--- config.mk ---
export PLATFORM = asap7
export DESIGN_NAME = cpu_fetch_unit
export DESIGN_NICKNAME = d
export VERILOG_FILES = /design/src/rtl/cpu_fetch_unit_pkg.sv /design/src/rtl/cpu_fetch_unit_fetch_queue.sv /design/src/rtl/cpu_fetch_unit.sv
export SDC_FILE = /design/constraint.sdc
export NUM_CORES = 1
export LEC_CHECK = 0
export BUFFER_PORTS_ARGS = -buffer_cell BUFx4_ASAP7_75t_R
export CORE_MARGIN = 2
export CORE_UTILIZATION = 61
export CORNER = TC
export DETAILED_ROUTE_END_ITERATION = 7
export PLACE_DENSITY = 0.79
export RECOVER_POWER = 25
export SYNTH_ARGS = -nofsm -noshare
export SYNTH_HDL_FRONTEND = slang
export SYNTH_SLANG_ARGS = --single-unit
--- constraint.sdc ---
# times in ps, capacitances in fF
create_clock -name i_Clock -period 650 [get_ports i_Clock]
set_input_delay 130 -clock i_Clock [delete_from_list [all_inputs] [get_ports i_Clock]]
set_output_delay 130 -clock i_Clock [all_outputs]
set_load 0.5 [all_outputs]
--- src/rtl/cpu_fetch_unit_pkg.sv ---
// Shared definitions for the prefetching instruction-fetch front end.
package cpu_fetch_unit_pkg;

    localparam int unsigned CPU_XLEN = 32;

    typedef enum logic [1:0] {
        AXI_RESP_OKAY   = 2'b00,
        AXI_RESP_EXOKAY = 2'b01,
        AXI_RESP_SLVERR = 2'b10,
        AXI_RESP_DECERR = 2'b11
    } axi_resp_e;

    function automatic logic resp_is_error(input logic [1:0] resp);
        return resp != AXI_RESP_OKAY;
    endfunction

endpackage

--- src/rtl/cpu_fetch_unit_fetch_queue.sv ---
// Synchronous FIFO with wrap-bit pointers; DEPTH must be a power of 2, >= 2.
module fetch_queue #(
    parameter int unsigned WIDTH = 8,
    parameter int unsigned DEPTH = 4
) (
    input  logic                     i_Clock,
    input  logic                     w_Reset,
    input  logic                     flush,
    input  logic                     push,
    input  logic [WIDTH-1:0]         push_data,
    input  logic                     pop,
    output logic [WIDTH-1:0]         head_data,
    output logic                     empty,
    output logic [$clog2(DEPTH):0]   count
);

    localparam int unsigned AW = $clog2(DEPTH);
    localparam logic [AW:0] PTR_ONE = (AW+1)'(1);

    logic [WIDTH-1:0] mem [DEPTH];
    logic [AW:0]      wr_ptr;
    logic [AW:0]      rd_ptr;
    logic             full;
    logic             do_push;
    logic             do_pop;

    assign empty     = (wr_ptr == rd_ptr);
    assign full      = (wr_ptr[AW] != rd_ptr[AW]) && (wr_ptr[AW-1:0] == rd_ptr[AW-1:0]);
    assign count     = wr_ptr - rd_ptr;
    assign do_pop    = pop && !empty;
    // a push into a full queue is legal only alongside a pop
    assign do_push   = push && (!full || do_pop);
    assign head_data = mem[rd_ptr[AW-1:0]];

    always_ff @(posedge i_Clock) begin
        if (w_Reset || flush) begin
            wr_ptr <= '0;
            rd_ptr <= '0;
        end else begin
            if (do_push) begin
                mem[wr_ptr[AW-1:0]] <= push_data;
                wr_ptr              <= wr_ptr + PTR_ONE;
            end
            if (do_pop) begin
                rd_ptr <= rd_ptr + PTR_ONE;
            end
        end
    end

endmodule

--- src/rtl/cpu_fetch_unit.sv ---
// Prefetching AXI-Lite instruction fetch with credit-limited issue and redirect flush.
// Optional FETCH_PERF_COUNTERS_EN adds saturating fetch/redirect/empty-stall counters.
module cpu_fetch_unit
    import cpu_fetch_unit_pkg::*;
#(
    parameter int unsigned     XLEN            = CPU_XLEN,
    parameter int unsigned     QUEUE_DEPTH     = 4,
    parameter int unsigned     MAX_OUTSTANDING = 2,
    parameter logic [XLEN-1:0] RESET_PC        = '0
) (
    input  logic            i_Clock,
    input  logic            w_Reset,
    input  logic            i_Enable,
    input  logic            i_Redirect_Valid,
    input  logic [XLEN-1:0] i_Redirect_PC,
    output logic            o_Instr_Valid,
    input  logic            i_Instr_Ready,
    output logic [XLEN-1:0] o_Instruction,
    output logic [XLEN-1:0] o_Instr_PC,
    output logic            o_Instr_Error,
    output logic [XLEN-1:0] m_axil_araddr,
    output logic            m_axil_arvalid,
    input  logic            m_axil_arready,
    input  logic [XLEN-1:0] m_axil_rdata,
    input  logic [1:0]      m_axil_rresp,
    input  logic            m_axil_rvalid,
    output logic            m_axil_rready
`ifdef FETCH_PERF_COUNTERS_EN
    ,
    output logic [31:0]     o_Fetch_Count,
    output logic [31:0]     o_Redirect_Count,
    output logic [31:0]     o_Empty_Stall_Count
`endif
);

    localparam int unsigned   CW      = $clog2(QUEUE_DEPTH) + 1;
    localparam int unsigned   EW      = 2 * XLEN + 1;
    localparam logic [CW-1:0] CNT_ONE = CW'(1);
    localparam logic [CW-1:0] MAX_OUT = CW'(MAX_OUTSTANDING);
    localparam logic [CW-1:0] DEPTH_C = CW'(QUEUE_DEPTH);
    localparam logic [XLEN-1:0] PC_STEP  = XLEN'(4);
    localparam logic [XLEN-1:0] PC_ALIGN = ~XLEN'(3);

    logic [XLEN-1:0] fetch_pc;
    logic [CW-1:0]   discard;
    logic [CW-1:0]   outstanding;
    logic [CW-1:0]   occupancy;
    logic [CW-1:0]   outstanding_next;
    logic [CW-1:0]   occupancy_next;
    logic            ar_hs;
    logic            r_hs;
    logic            pop_hs;
    logic            push_en;
    logic            issue;
    logic            pending_stale;
    logic            q_empty;
    logic            addr_empty;
    logic [EW-1:0]   q_head;
    logic [EW-1:0]   q_push_data;
    logic [XLEN-1:0] beat_pc;

    // Issued-address FIFO: its occupancy is exactly the outstanding read count.
    fetch_queue #(
        .WIDTH (XLEN),
        .DEPTH (QUEUE_DEPTH)
    ) u_addr_fifo (
        .i_Clock   (i_Clock),
        .w_Reset   (w_Reset),
        .flush     (1'b0),
        .push      (ar_hs),
        .push_data (m_axil_araddr),
        .pop       (r_hs),
        .head_data (beat_pc),
        .empty     (addr_empty),
        .count     (outstanding)
    );

    fetch_queue #(
        .WIDTH (EW),
        .DEPTH (QUEUE_DEPTH)
    ) u_instr_queue (
        .i_Clock   (i_Clock),
        .w_Reset   (w_Reset),
        .flush     (i_Redirect_Valid),
        .push      (push_en),
        .push_data (q_push_data),
        .pop       (pop_hs),
        .head_data (q_head),
        .empty     (q_empty),
        .count     (occupancy)
    );

    assign m_axil_rready = 1'b1;
    assign ar_hs         = m_axil_arvalid && m_axil_arready;
    assign r_hs          = m_axil_rvalid && !addr_empty;
    assign pending_stale = m_axil_arvalid && !m_axil_arready;
    assign pop_hs        = o_Instr_Valid && i_Instr_Ready && !i_Redirect_Valid;
    assign push_en       = r_hs && (discard == '0) && !i_Redirect_Valid;
    assign q_push_data   = {resp_is_error(m_axil_rresp), beat_pc, m_axil_rdata};

    assign o_Instr_Valid = !q_empty;
    assign o_Instruction = q_empty ? '0   : q_head[XLEN-1:0];
    assign o_Instr_PC    = q_empty ? '0   : q_head[2*XLEN-1:XLEN];
    assign o_Instr_Error = q_empty ? 1'b0 : q_head[2*XLEN];

    always_comb begin
        outstanding_next = outstanding + CW'(ar_hs) - CW'(r_hs);
        occupancy_next   = i_Redirect_Valid ? '0 : occupancy + CW'(push_en) - CW'(pop_hs);
        issue = i_Enable && !i_Redirect_Valid && (!m_axil_arvalid || ar_hs)
             && (outstanding_next < MAX_OUT)
             && ((outstanding_next + occupancy_next) < DEPTH_C);
    end

    // fetch_pc advances when an address is loaded into araddr rather than at the
    // handshake, so a stale AR completing after a redirect cannot disturb it.
    always_ff @(posedge i_Clock) begin
        if (w_Reset) begin
            m_axil_arvalid <= 1'b0;
            m_axil_araddr  <= '0;
            fetch_pc       <= RESET_PC;
            discard        <= '0;
        end else begin
            if (issue) begin
                m_axil_arvalid <= 1'b1;
                m_axil_araddr  <= fetch_pc;
                fetch_pc       <= fetch_pc + PC_STEP;
            end else if (ar_hs) begin
                m_axil_arvalid <= 1'b0;
            end
            if (i_Redirect_Valid) begin
                fetch_pc <= i_Redirect_PC & PC_ALIGN;
                discard  <= outstanding_next + CW'(pending_stale);
            end else if (r_hs && (discard != '0)) begin
                discard <= discard - CNT_ONE;
            end
        end
    end

`ifdef FETCH_PERF_COUNTERS_EN
    always_ff @(posedge i_Clock) begin
        if (w_Reset) begin
            o_Fetch_Count       <= '0;
            o_Redirect_Count    <= '0;
            o_Empty_Stall_Count <= '0;
        end else begin
            if (pop_hs && (o_Fetch_Count != '1))
                o_Fetch_Count <= o_Fetch_Count + 32'd1;
            if (i_Redirect_Valid && (o_Redirect_Count != '1))
                o_Redirect_Count <= o_Redirect_Count + 32'd1;
            if (i_Instr_Ready && !o_Instr_Valid && (o_Empty_Stall_Count != '1))
                o_Empty_Stall_Count <= o_Empty_Stall_Count + 32'd1;
        end
    end
`endif

endmodule
### Word-level counts from Yosys, hierarchy flattened

Memories as Yosys holds them, arrays and structs flattened. A register that Yosys moved wholly into a read port is not among the register bits.
Index checks and enable logic that the tools add are counted.

* word-level logic and storage cells: 89
* memories kept: 2
* ROM bits: 0
* latch bits: 0
* bits in writable memories: 388
* bits in registers: 80

* div/mod/pow operators: 0
* eq/ne operators: 6
* shift-type cells: 0
* $mul: 0
* add/sub/neg operators: 14
* $lt $le $gt $ge: 2
* reduce and logical (&&, ||, !) cells: 36
* multiplexer cells: 20
* bitwise gates (word level): 0

Memories
* u_instr_queue.mem: depth 4, width 65, read ports 1, clocked after memory_dff 1, wr ports 1, RTL line cpu_fetch_unit_fetch_queue.sv:20 `logic [WIDTH-1:0] mem [DEPTH];`
* u_addr_fifo.mem: depth 4, width 32, read ports 1, clocked after memory_dff 1, wr ports 1, RTL line cpu_fetch_unit_fetch_queue.sv:20

Operators by type and width (count)
* 2-to-1 mux 32 bit: 4
* adder 32 x 3 -> 32 bit, second input constant: 1
* logical AND 1 bit: 18
* adder 3 x 1 -> 3 bit, second input constant: 4
* adder 3 x 1 -> 3 bit: 3
* 2-to-1 mux 1 bit: 9
* 2-to-1 mux 3 bit: 3
* 2-to-1 mux 2 bit: 4
* nonzero test 2 bit: 4
* logical NOT 1 bit: 7
* == test 3 bit: 2
* subtractor 3 x 1 -> 3 bit: 2
* subtractor 3 bit: 2
* == test 2 bit: 2
* logical OR 1 bit: 4
* adder 3 bit: 1
* logical NOT 3 bit: 1
* < comparator 3 x 2 -> 1 bit, second input constant: 1
* < comparator 3 bit, second input constant: 1
* nonzero test 3 bit: 1
* subtractor 3 x 1 -> 3 bit, second input constant: 1
* != test 1 bit: 2
* OR reduction 2 bit: 1

### Logic depth before layout (Yosys ltp)

* depth after elaboration: 13
* gate-level depth with buffers: 15
* gate-level depth less buffers: 11

### Modules after synthesis

From an unflattened synthesis, not the netlist that was laid out.

* cells, all modules: 2800
* area total of the unflattened synthesis: 340.997 µm²

By module, submodules not included
* fetch_queue at u_instr_queue: cells each 1487, instances 1, area each 186.157 µm²
* fetch_queue at u_addr_fifo: cells each 789, instances 1, area each 94.362 µm²
* cpu_fetch_unit: cells each 524, instances 1, area each 60.478 µm²

### Least setup slack after synthesis

No wires, ideal clock.

* path kind: in2reg
* start: in m_axil_rvalid
* end: reg fetch_pc[28]
* stages: 11
* path slack: 75.7 ps
* arrival time: 554.5 ps
* required time: 630.2 ps
* path buffers: 1
* cell sequence: INVx1 > AO31x2 > INVx1 > FAx1 > FAx1 > OR3x1 > XOR2x2 > AND4x1 > BUFx2 > AND5x1 > OA31x2

* cells in the longest elaborated chain, start to end: 10

Ends and longest elaborated chain
* start: declaration: RTL line cpu_fetch_unit.sv:26 `input logic m_axil_rvalid,`
* logical AND 1 bit *: RTL line cpu_fetch_unit.sv:95 `assign r_hs = m_axil_rvalid && !addr_empty;`
* logical AND 1 bit (2 in a row): RTL line cpu_fetch_unit.sv:98 `assign push_en = r_hs && (discard == '0) && !i_Redirect_Valid;`
* adder 3 x 1 -> 3 bit: RTL line cpu_fetch_unit.sv:108 `occupancy_next = i_Redirect_Valid ? '0 : occupancy + CW'(push_en) - CW'(pop_hs);`
* subtractor 3 x 1 -> 3 bit: RTL line cpu_fetch_unit.sv:108
* 2-to-1 mux 3 bit: RTL line cpu_fetch_unit.sv:108
* adder 3 bit: RTL line cpu_fetch_unit.sv:111 `&& ((outstanding_next + occupancy_next) < DEPTH_C);`
* < comparator 3 bit: RTL line cpu_fetch_unit.sv:111
* logical AND 1 bit *: RTL line cpu_fetch_unit.sv:111
* nonzero test 2 bit (no source line) *
* end signal: assignment: RTL line cpu_fetch_unit.sv:126 `fetch_pc <= fetch_pc + PC_STEP;`
* end signal: assignment: RTL line cpu_fetch_unit.sv:131 `fetch_pc <= i_Redirect_PC & PC_ALIGN;`
* end: declaration: RTL line cpu_fetch_unit.sv:44 `logic [XLEN-1:0] fetch_pc;`

Mark *: on every way between the ends. The rest lies on a longest branch, timed or not.
A chain may end at the register's enable or synchronous reset.

==> reports/results.md <==
Clock network
* number of sinks driven by the clock tree: 452
* CTS H-Tree Depth: 1
* count of instances resized after the clock tree is built: 0
* post-cts hold buffer count: 0
* maximum clock insertion buffer count: 3
* clock tree from TritonCTS: built
* Root Buffer: BUFx8_ASAP7_75t_R
* clock latency reported for the late side of the worst-skew pair: 97 ps
* Clock transition at path regs: 19 ps
* total CTS buffers: 24
* postcts setup bufs: 0

Layout
* Final Core Density: 66.3%
* final non-filler cell total: 2702
* layout cell share with drive strength beyond 1: 38.0%
* # diodes: 0
* area taken by flip-flops and latches: 132 µm²
* most frequent standard cell in the layout excluding fill and tap cells: NAND2x1_ASAP7_75t_R
* commonest cells after routing, fill and taps aside: NAND2x1_ASAP7_75t_R (467), DFFHQNx1_ASAP7_75t_R (449), OA21x2_ASAP7_75t_R (390)
* fill count: 2647
* number of nets at the end of the flow: 2595
* Multi-input gate area: 155 µm²
* post-synthesis to final-layout area growth: 7.02%

Place
* DPL Wire Length: 3830 µm
* number of cells in the design after placement: 2658
* Placer Congestion: 0.549
* post-placement setup slack: 46.2 ps
* Buffers on Ports: 165

Timing
* count of endpoints failing setup in the final report: 0
* worst setup slack after layout: 58.7 ps
* Max Freq: 1.69 GHz
* final count of pins violating max slew: 88
* relative slew slack: -16.3%
* final hold vios: 0
* total negative setup slack: 0 ps
* time the final worst path needs with I/O delays and setup: 591 ps
* Worst Skew: 10.9 ps
* actual slew at the worst max-slew pin: 372 ps
* unrepaired setup endpoints after global routing: false
* Final Cycle Share: 91.0%

Floorplan
* number of top-level pins: 173
* chip width: 26.7 µm
* die area: 711 µm²
* core box area: 506 µm²
* Die H: 26.7 µm
* Initial Utilization: 62.0%
* placement row count: 83

Global routing
* total global routing track utilization: 9.78%
* global-route wire length before repair: 9370 µm
* pin count of the biggest net entering global routing: 141
* vias in the first global route: 18500
* total global routing overflow: 0

Power
* portion of total power attributed to the clock network: 28.3%
* net switching power of the design: 0.000562 W
* Logic pwr share: 21.9%
* power density normalized to cell area: 6500 nW/µm²
* switching share of power: 25.8%
* relative contribution of sequential cells to total power: 49.7%
* standby leakage power: 353 nW
* worst vdd ir: 2.97 mV
* internal power consumption: 0.00162 W

Status
* violated checks: slew limit
* status: complete, but fails checks

Route
* DR vias/cell: 7.70
* total via count in the routed design: 20800
* number of antenna-violating nets in the routed design: 0
* DRT Wirelength: 5980 µm
* Initial DRT Pass Iterations: 4
* average routed wire per standard cell: 2.21 µm
* DRC violation count after routing: 0
* initial drt markers: 527

Setup path
* buffers and inverters on the worst path: 2
* Worst Path Max Fanout: 84
* type of destination of the critical path: primary output
* slowest cell on the critical path: DFFHQNx3_ASAP7_75t_R
* Startpoint Class: register
* Critical Path AT: 461 ps
* required time worst endpoint: 520 ps
* total stage count of the critical path: 4
* family of cells with the greatest summed delay on the critical path: flip-flops
* count of cells along the worst register-to-register path: 12
* critical path's largest stage delay: 117 ps
* Critical Path, Cell by Cell: BUFx6f, OA211x2, OA21x2, BUFx4
* path type of the worst setup path: reg2out

Synthesis
* number of distinct standard cells referenced by the synthesized netlist: 37
* Avg Synthesized Cell Area: 0.126 µm²
* post-synthesis register bit count: 452
* synthesized instance count: 2483
* share of the yosys chip area belonging to registers: 42.1%
* post-synthesis cell area: 313 µm²
* Syn. warnings: 1

Hold path
* path type of the worst min-delay path: reg2reg
* number of cells on the worst hold path: 1

Run
* count of maximum capacitance violations: 0

==> worst register-to-register path, delay by kind of cell, from the launching register on <==
family / cells / stage delay (ps)
AND/OR/NAND/NOR: 4 / 151
buffers and inverters: 3 / 100
XOR/XNOR: 1 / 51
adder cells (fa/ha/maj): 2 / 105
flip-flops: 1 / 82
AO/OA/AOI/OAI: 2 / 64
==> logic make-up (layout without fill, tap and decap cells) <==
group	Yosys count	after routing	share of synthesized area, %
AO/OA/AOI/OAI	779	779	26.3
XOR/XNOR	35	35	1.79
AND/OR/NAND/NOR	746	746	21.2
buffers and inverters	462	512	8.31
other	2	5	0.0279
flip-flops	452	452	42.1
adder cells (fa/ha/maj)	7	7	0.386
==> cell usage after synthesis <==
cell type | number | area [µm²]
TIELOx1_ASAP7_75t_R | 1 | 0.0437
BUFx3_ASAP7_75t_R | 5 | 0.437
AND2x2_ASAP7_75t_R | 58 | 5.07
AO222x2_ASAP7_75t_R | 1 | 0.175
AOI21x1_ASAP7_75t_R | 16 | 1.87
AOI22x1_ASAP7_75t_R | 3 | 0.437
AND4x1_ASAP7_75t_R | 17 | 1.74
MAJx2_ASAP7_75t_R | 3 | 0.394
OA21x2_ASAP7_75t_R | 390 | 39.8
AO21x1_ASAP7_75t_R | 143 | 12.5
OR2x2_ASAP7_75t_R | 38 | 3.32
OR5x1_ASAP7_75t_R | 9 | 1.05
AOI221x1_ASAP7_75t_R | 1 | 0.204
AND3x1_ASAP7_75t_R | 25 | 2.19
NAND3x1_ASAP7_75t_R | 1 | 0.160
NOR3x1_ASAP7_75t_R | 3 | 0.481
NOR2x1_ASAP7_75t_R | 83 | 7.26
BUFx6f_ASAP7_75t_R | 2 | 0.292
AOI211x1_ASAP7_75t_R | 3 | 0.525
OR3x1_ASAP7_75t_R | 32 | 2.80
BUFx2_ASAP7_75t_R | 186 | 13.6
AO31x2_ASAP7_75t_R | 2 | 0.467
OR4x1_ASAP7_75t_R | 10 | 1.02
XOR2x2_ASAP7_75t_R | 5 | 0.802
TIEHIx1_ASAP7_75t_R | 1 | 0.0437
DFFHQNx1_ASAP7_75t_R | 452 | 132
OA211x2_ASAP7_75t_R | 186 | 21.7
OAI21x1_ASAP7_75t_R | 2 | 0.233
OA31x2_ASAP7_75t_R | 4 | 0.875
AO22x1_ASAP7_75t_R | 2 | 0.262
AO221x1_ASAP7_75t_R | 9 | 1.31
NAND2x1_ASAP7_75t_R | 467 | 40.9
INVx1_ASAP7_75t_R | 269 | 11.8
XNOR2x2_ASAP7_75t_R | 30 | 4.81
AO32x1_ASAP7_75t_R | 17 | 1.98
FAx1_ASAP7_75t_R | 4 | 0.816
AND5x1_ASAP7_75t_R | 3 | 0.350
==> cell type report <==
| class | instances | area share [%] |
|---|---|---|
| Multi-Input combinational cell | 1567 | 46.4 |
| Tie cell | 5 | 0.0652 |
| Clock inverter | 7 | 0.191 |
| Sequential cell | 452 | 39.3 |
| Inverter | 269 | 3.51 |
| Tap cell | 166 | 1.44 |
| Timing Repair Buffer | 199 | 6.12 |
| Clock buffer | 37 | 3.00 |
==> metal layers <==
layer / wire [µm] / global-route usage (%) / vias up
M7: 0 / 0 / -
M6: 0 / 0 / 0
M5: 114 / 1.42 / 0
M4: 658 / 2.65 / 115
M3: 2820 / 19.5 / 1112
M2: 2390 / 24.0 / 11300
M1: - / - / 8248
==> worst paths after layout <==
check	from	to	slack (ps)
max	register	o_Instruction[30]	59
min	fetch_pc[27]	m_axil_araddr[27]	61
max reg2reg	u_instr_queue.wr_ptr[1]	fetch_pc[9]	76
min reg2reg	fetch_pc[27]	m_axil_araddr[27]	61
==> registers in the layout (all words and copies together), names as in the netlist, named ones only <==
name	count
u_addr_fifo.wr_ptr	3
u_addr_fifo.mem	120
u_addr_fifo.rd_ptr	3
m_axil_araddr	30
discard	3
u_instr_queue.wr_ptr	3
m_axil_arvalid	1
fetch_pc	30
u_instr_queue.mem	252
u_instr_queue.rd_ptr	3
==> per-stage QoR <==
| step | instance area [µm²] | hold slack, ps | total power (W) |
|---|---|---|---|
| 4_1_cts | 336 | 58.1 | 0.00219 |
| 3_3_place_gp | 325 | 63.6 | 0.00158 |
| 2_1_floorplan | 314 | 56.5 | 0.00151 |
| 6_report | 335 | 60.9 | 0.00218 |
| 3_5_place_dp | 325 | 64.3 | 0.00159 |
| 5_1_grt | 335 | 56.5 | 0.00224 |
==> power groups by stage <==
| stage | Combinational [W] | Sequential [W] | Clock, W |
|---|---|---|---|
| finish | 0.000478 | 0.00108 | 0.000618 |
| global route | 0.000503 | 0.00109 | 0.000645 |
| CTS | 0.000479 | 0.00109 | 0.000622 |
| detailed placement | 0.000476 | 0.00111 | 0 |
| global placement | 0.000471 | 0.00111 | 0 |
| floorplan | 0.000408 | 0.00111 | 0 |
(Power assumes the default switching activity.)
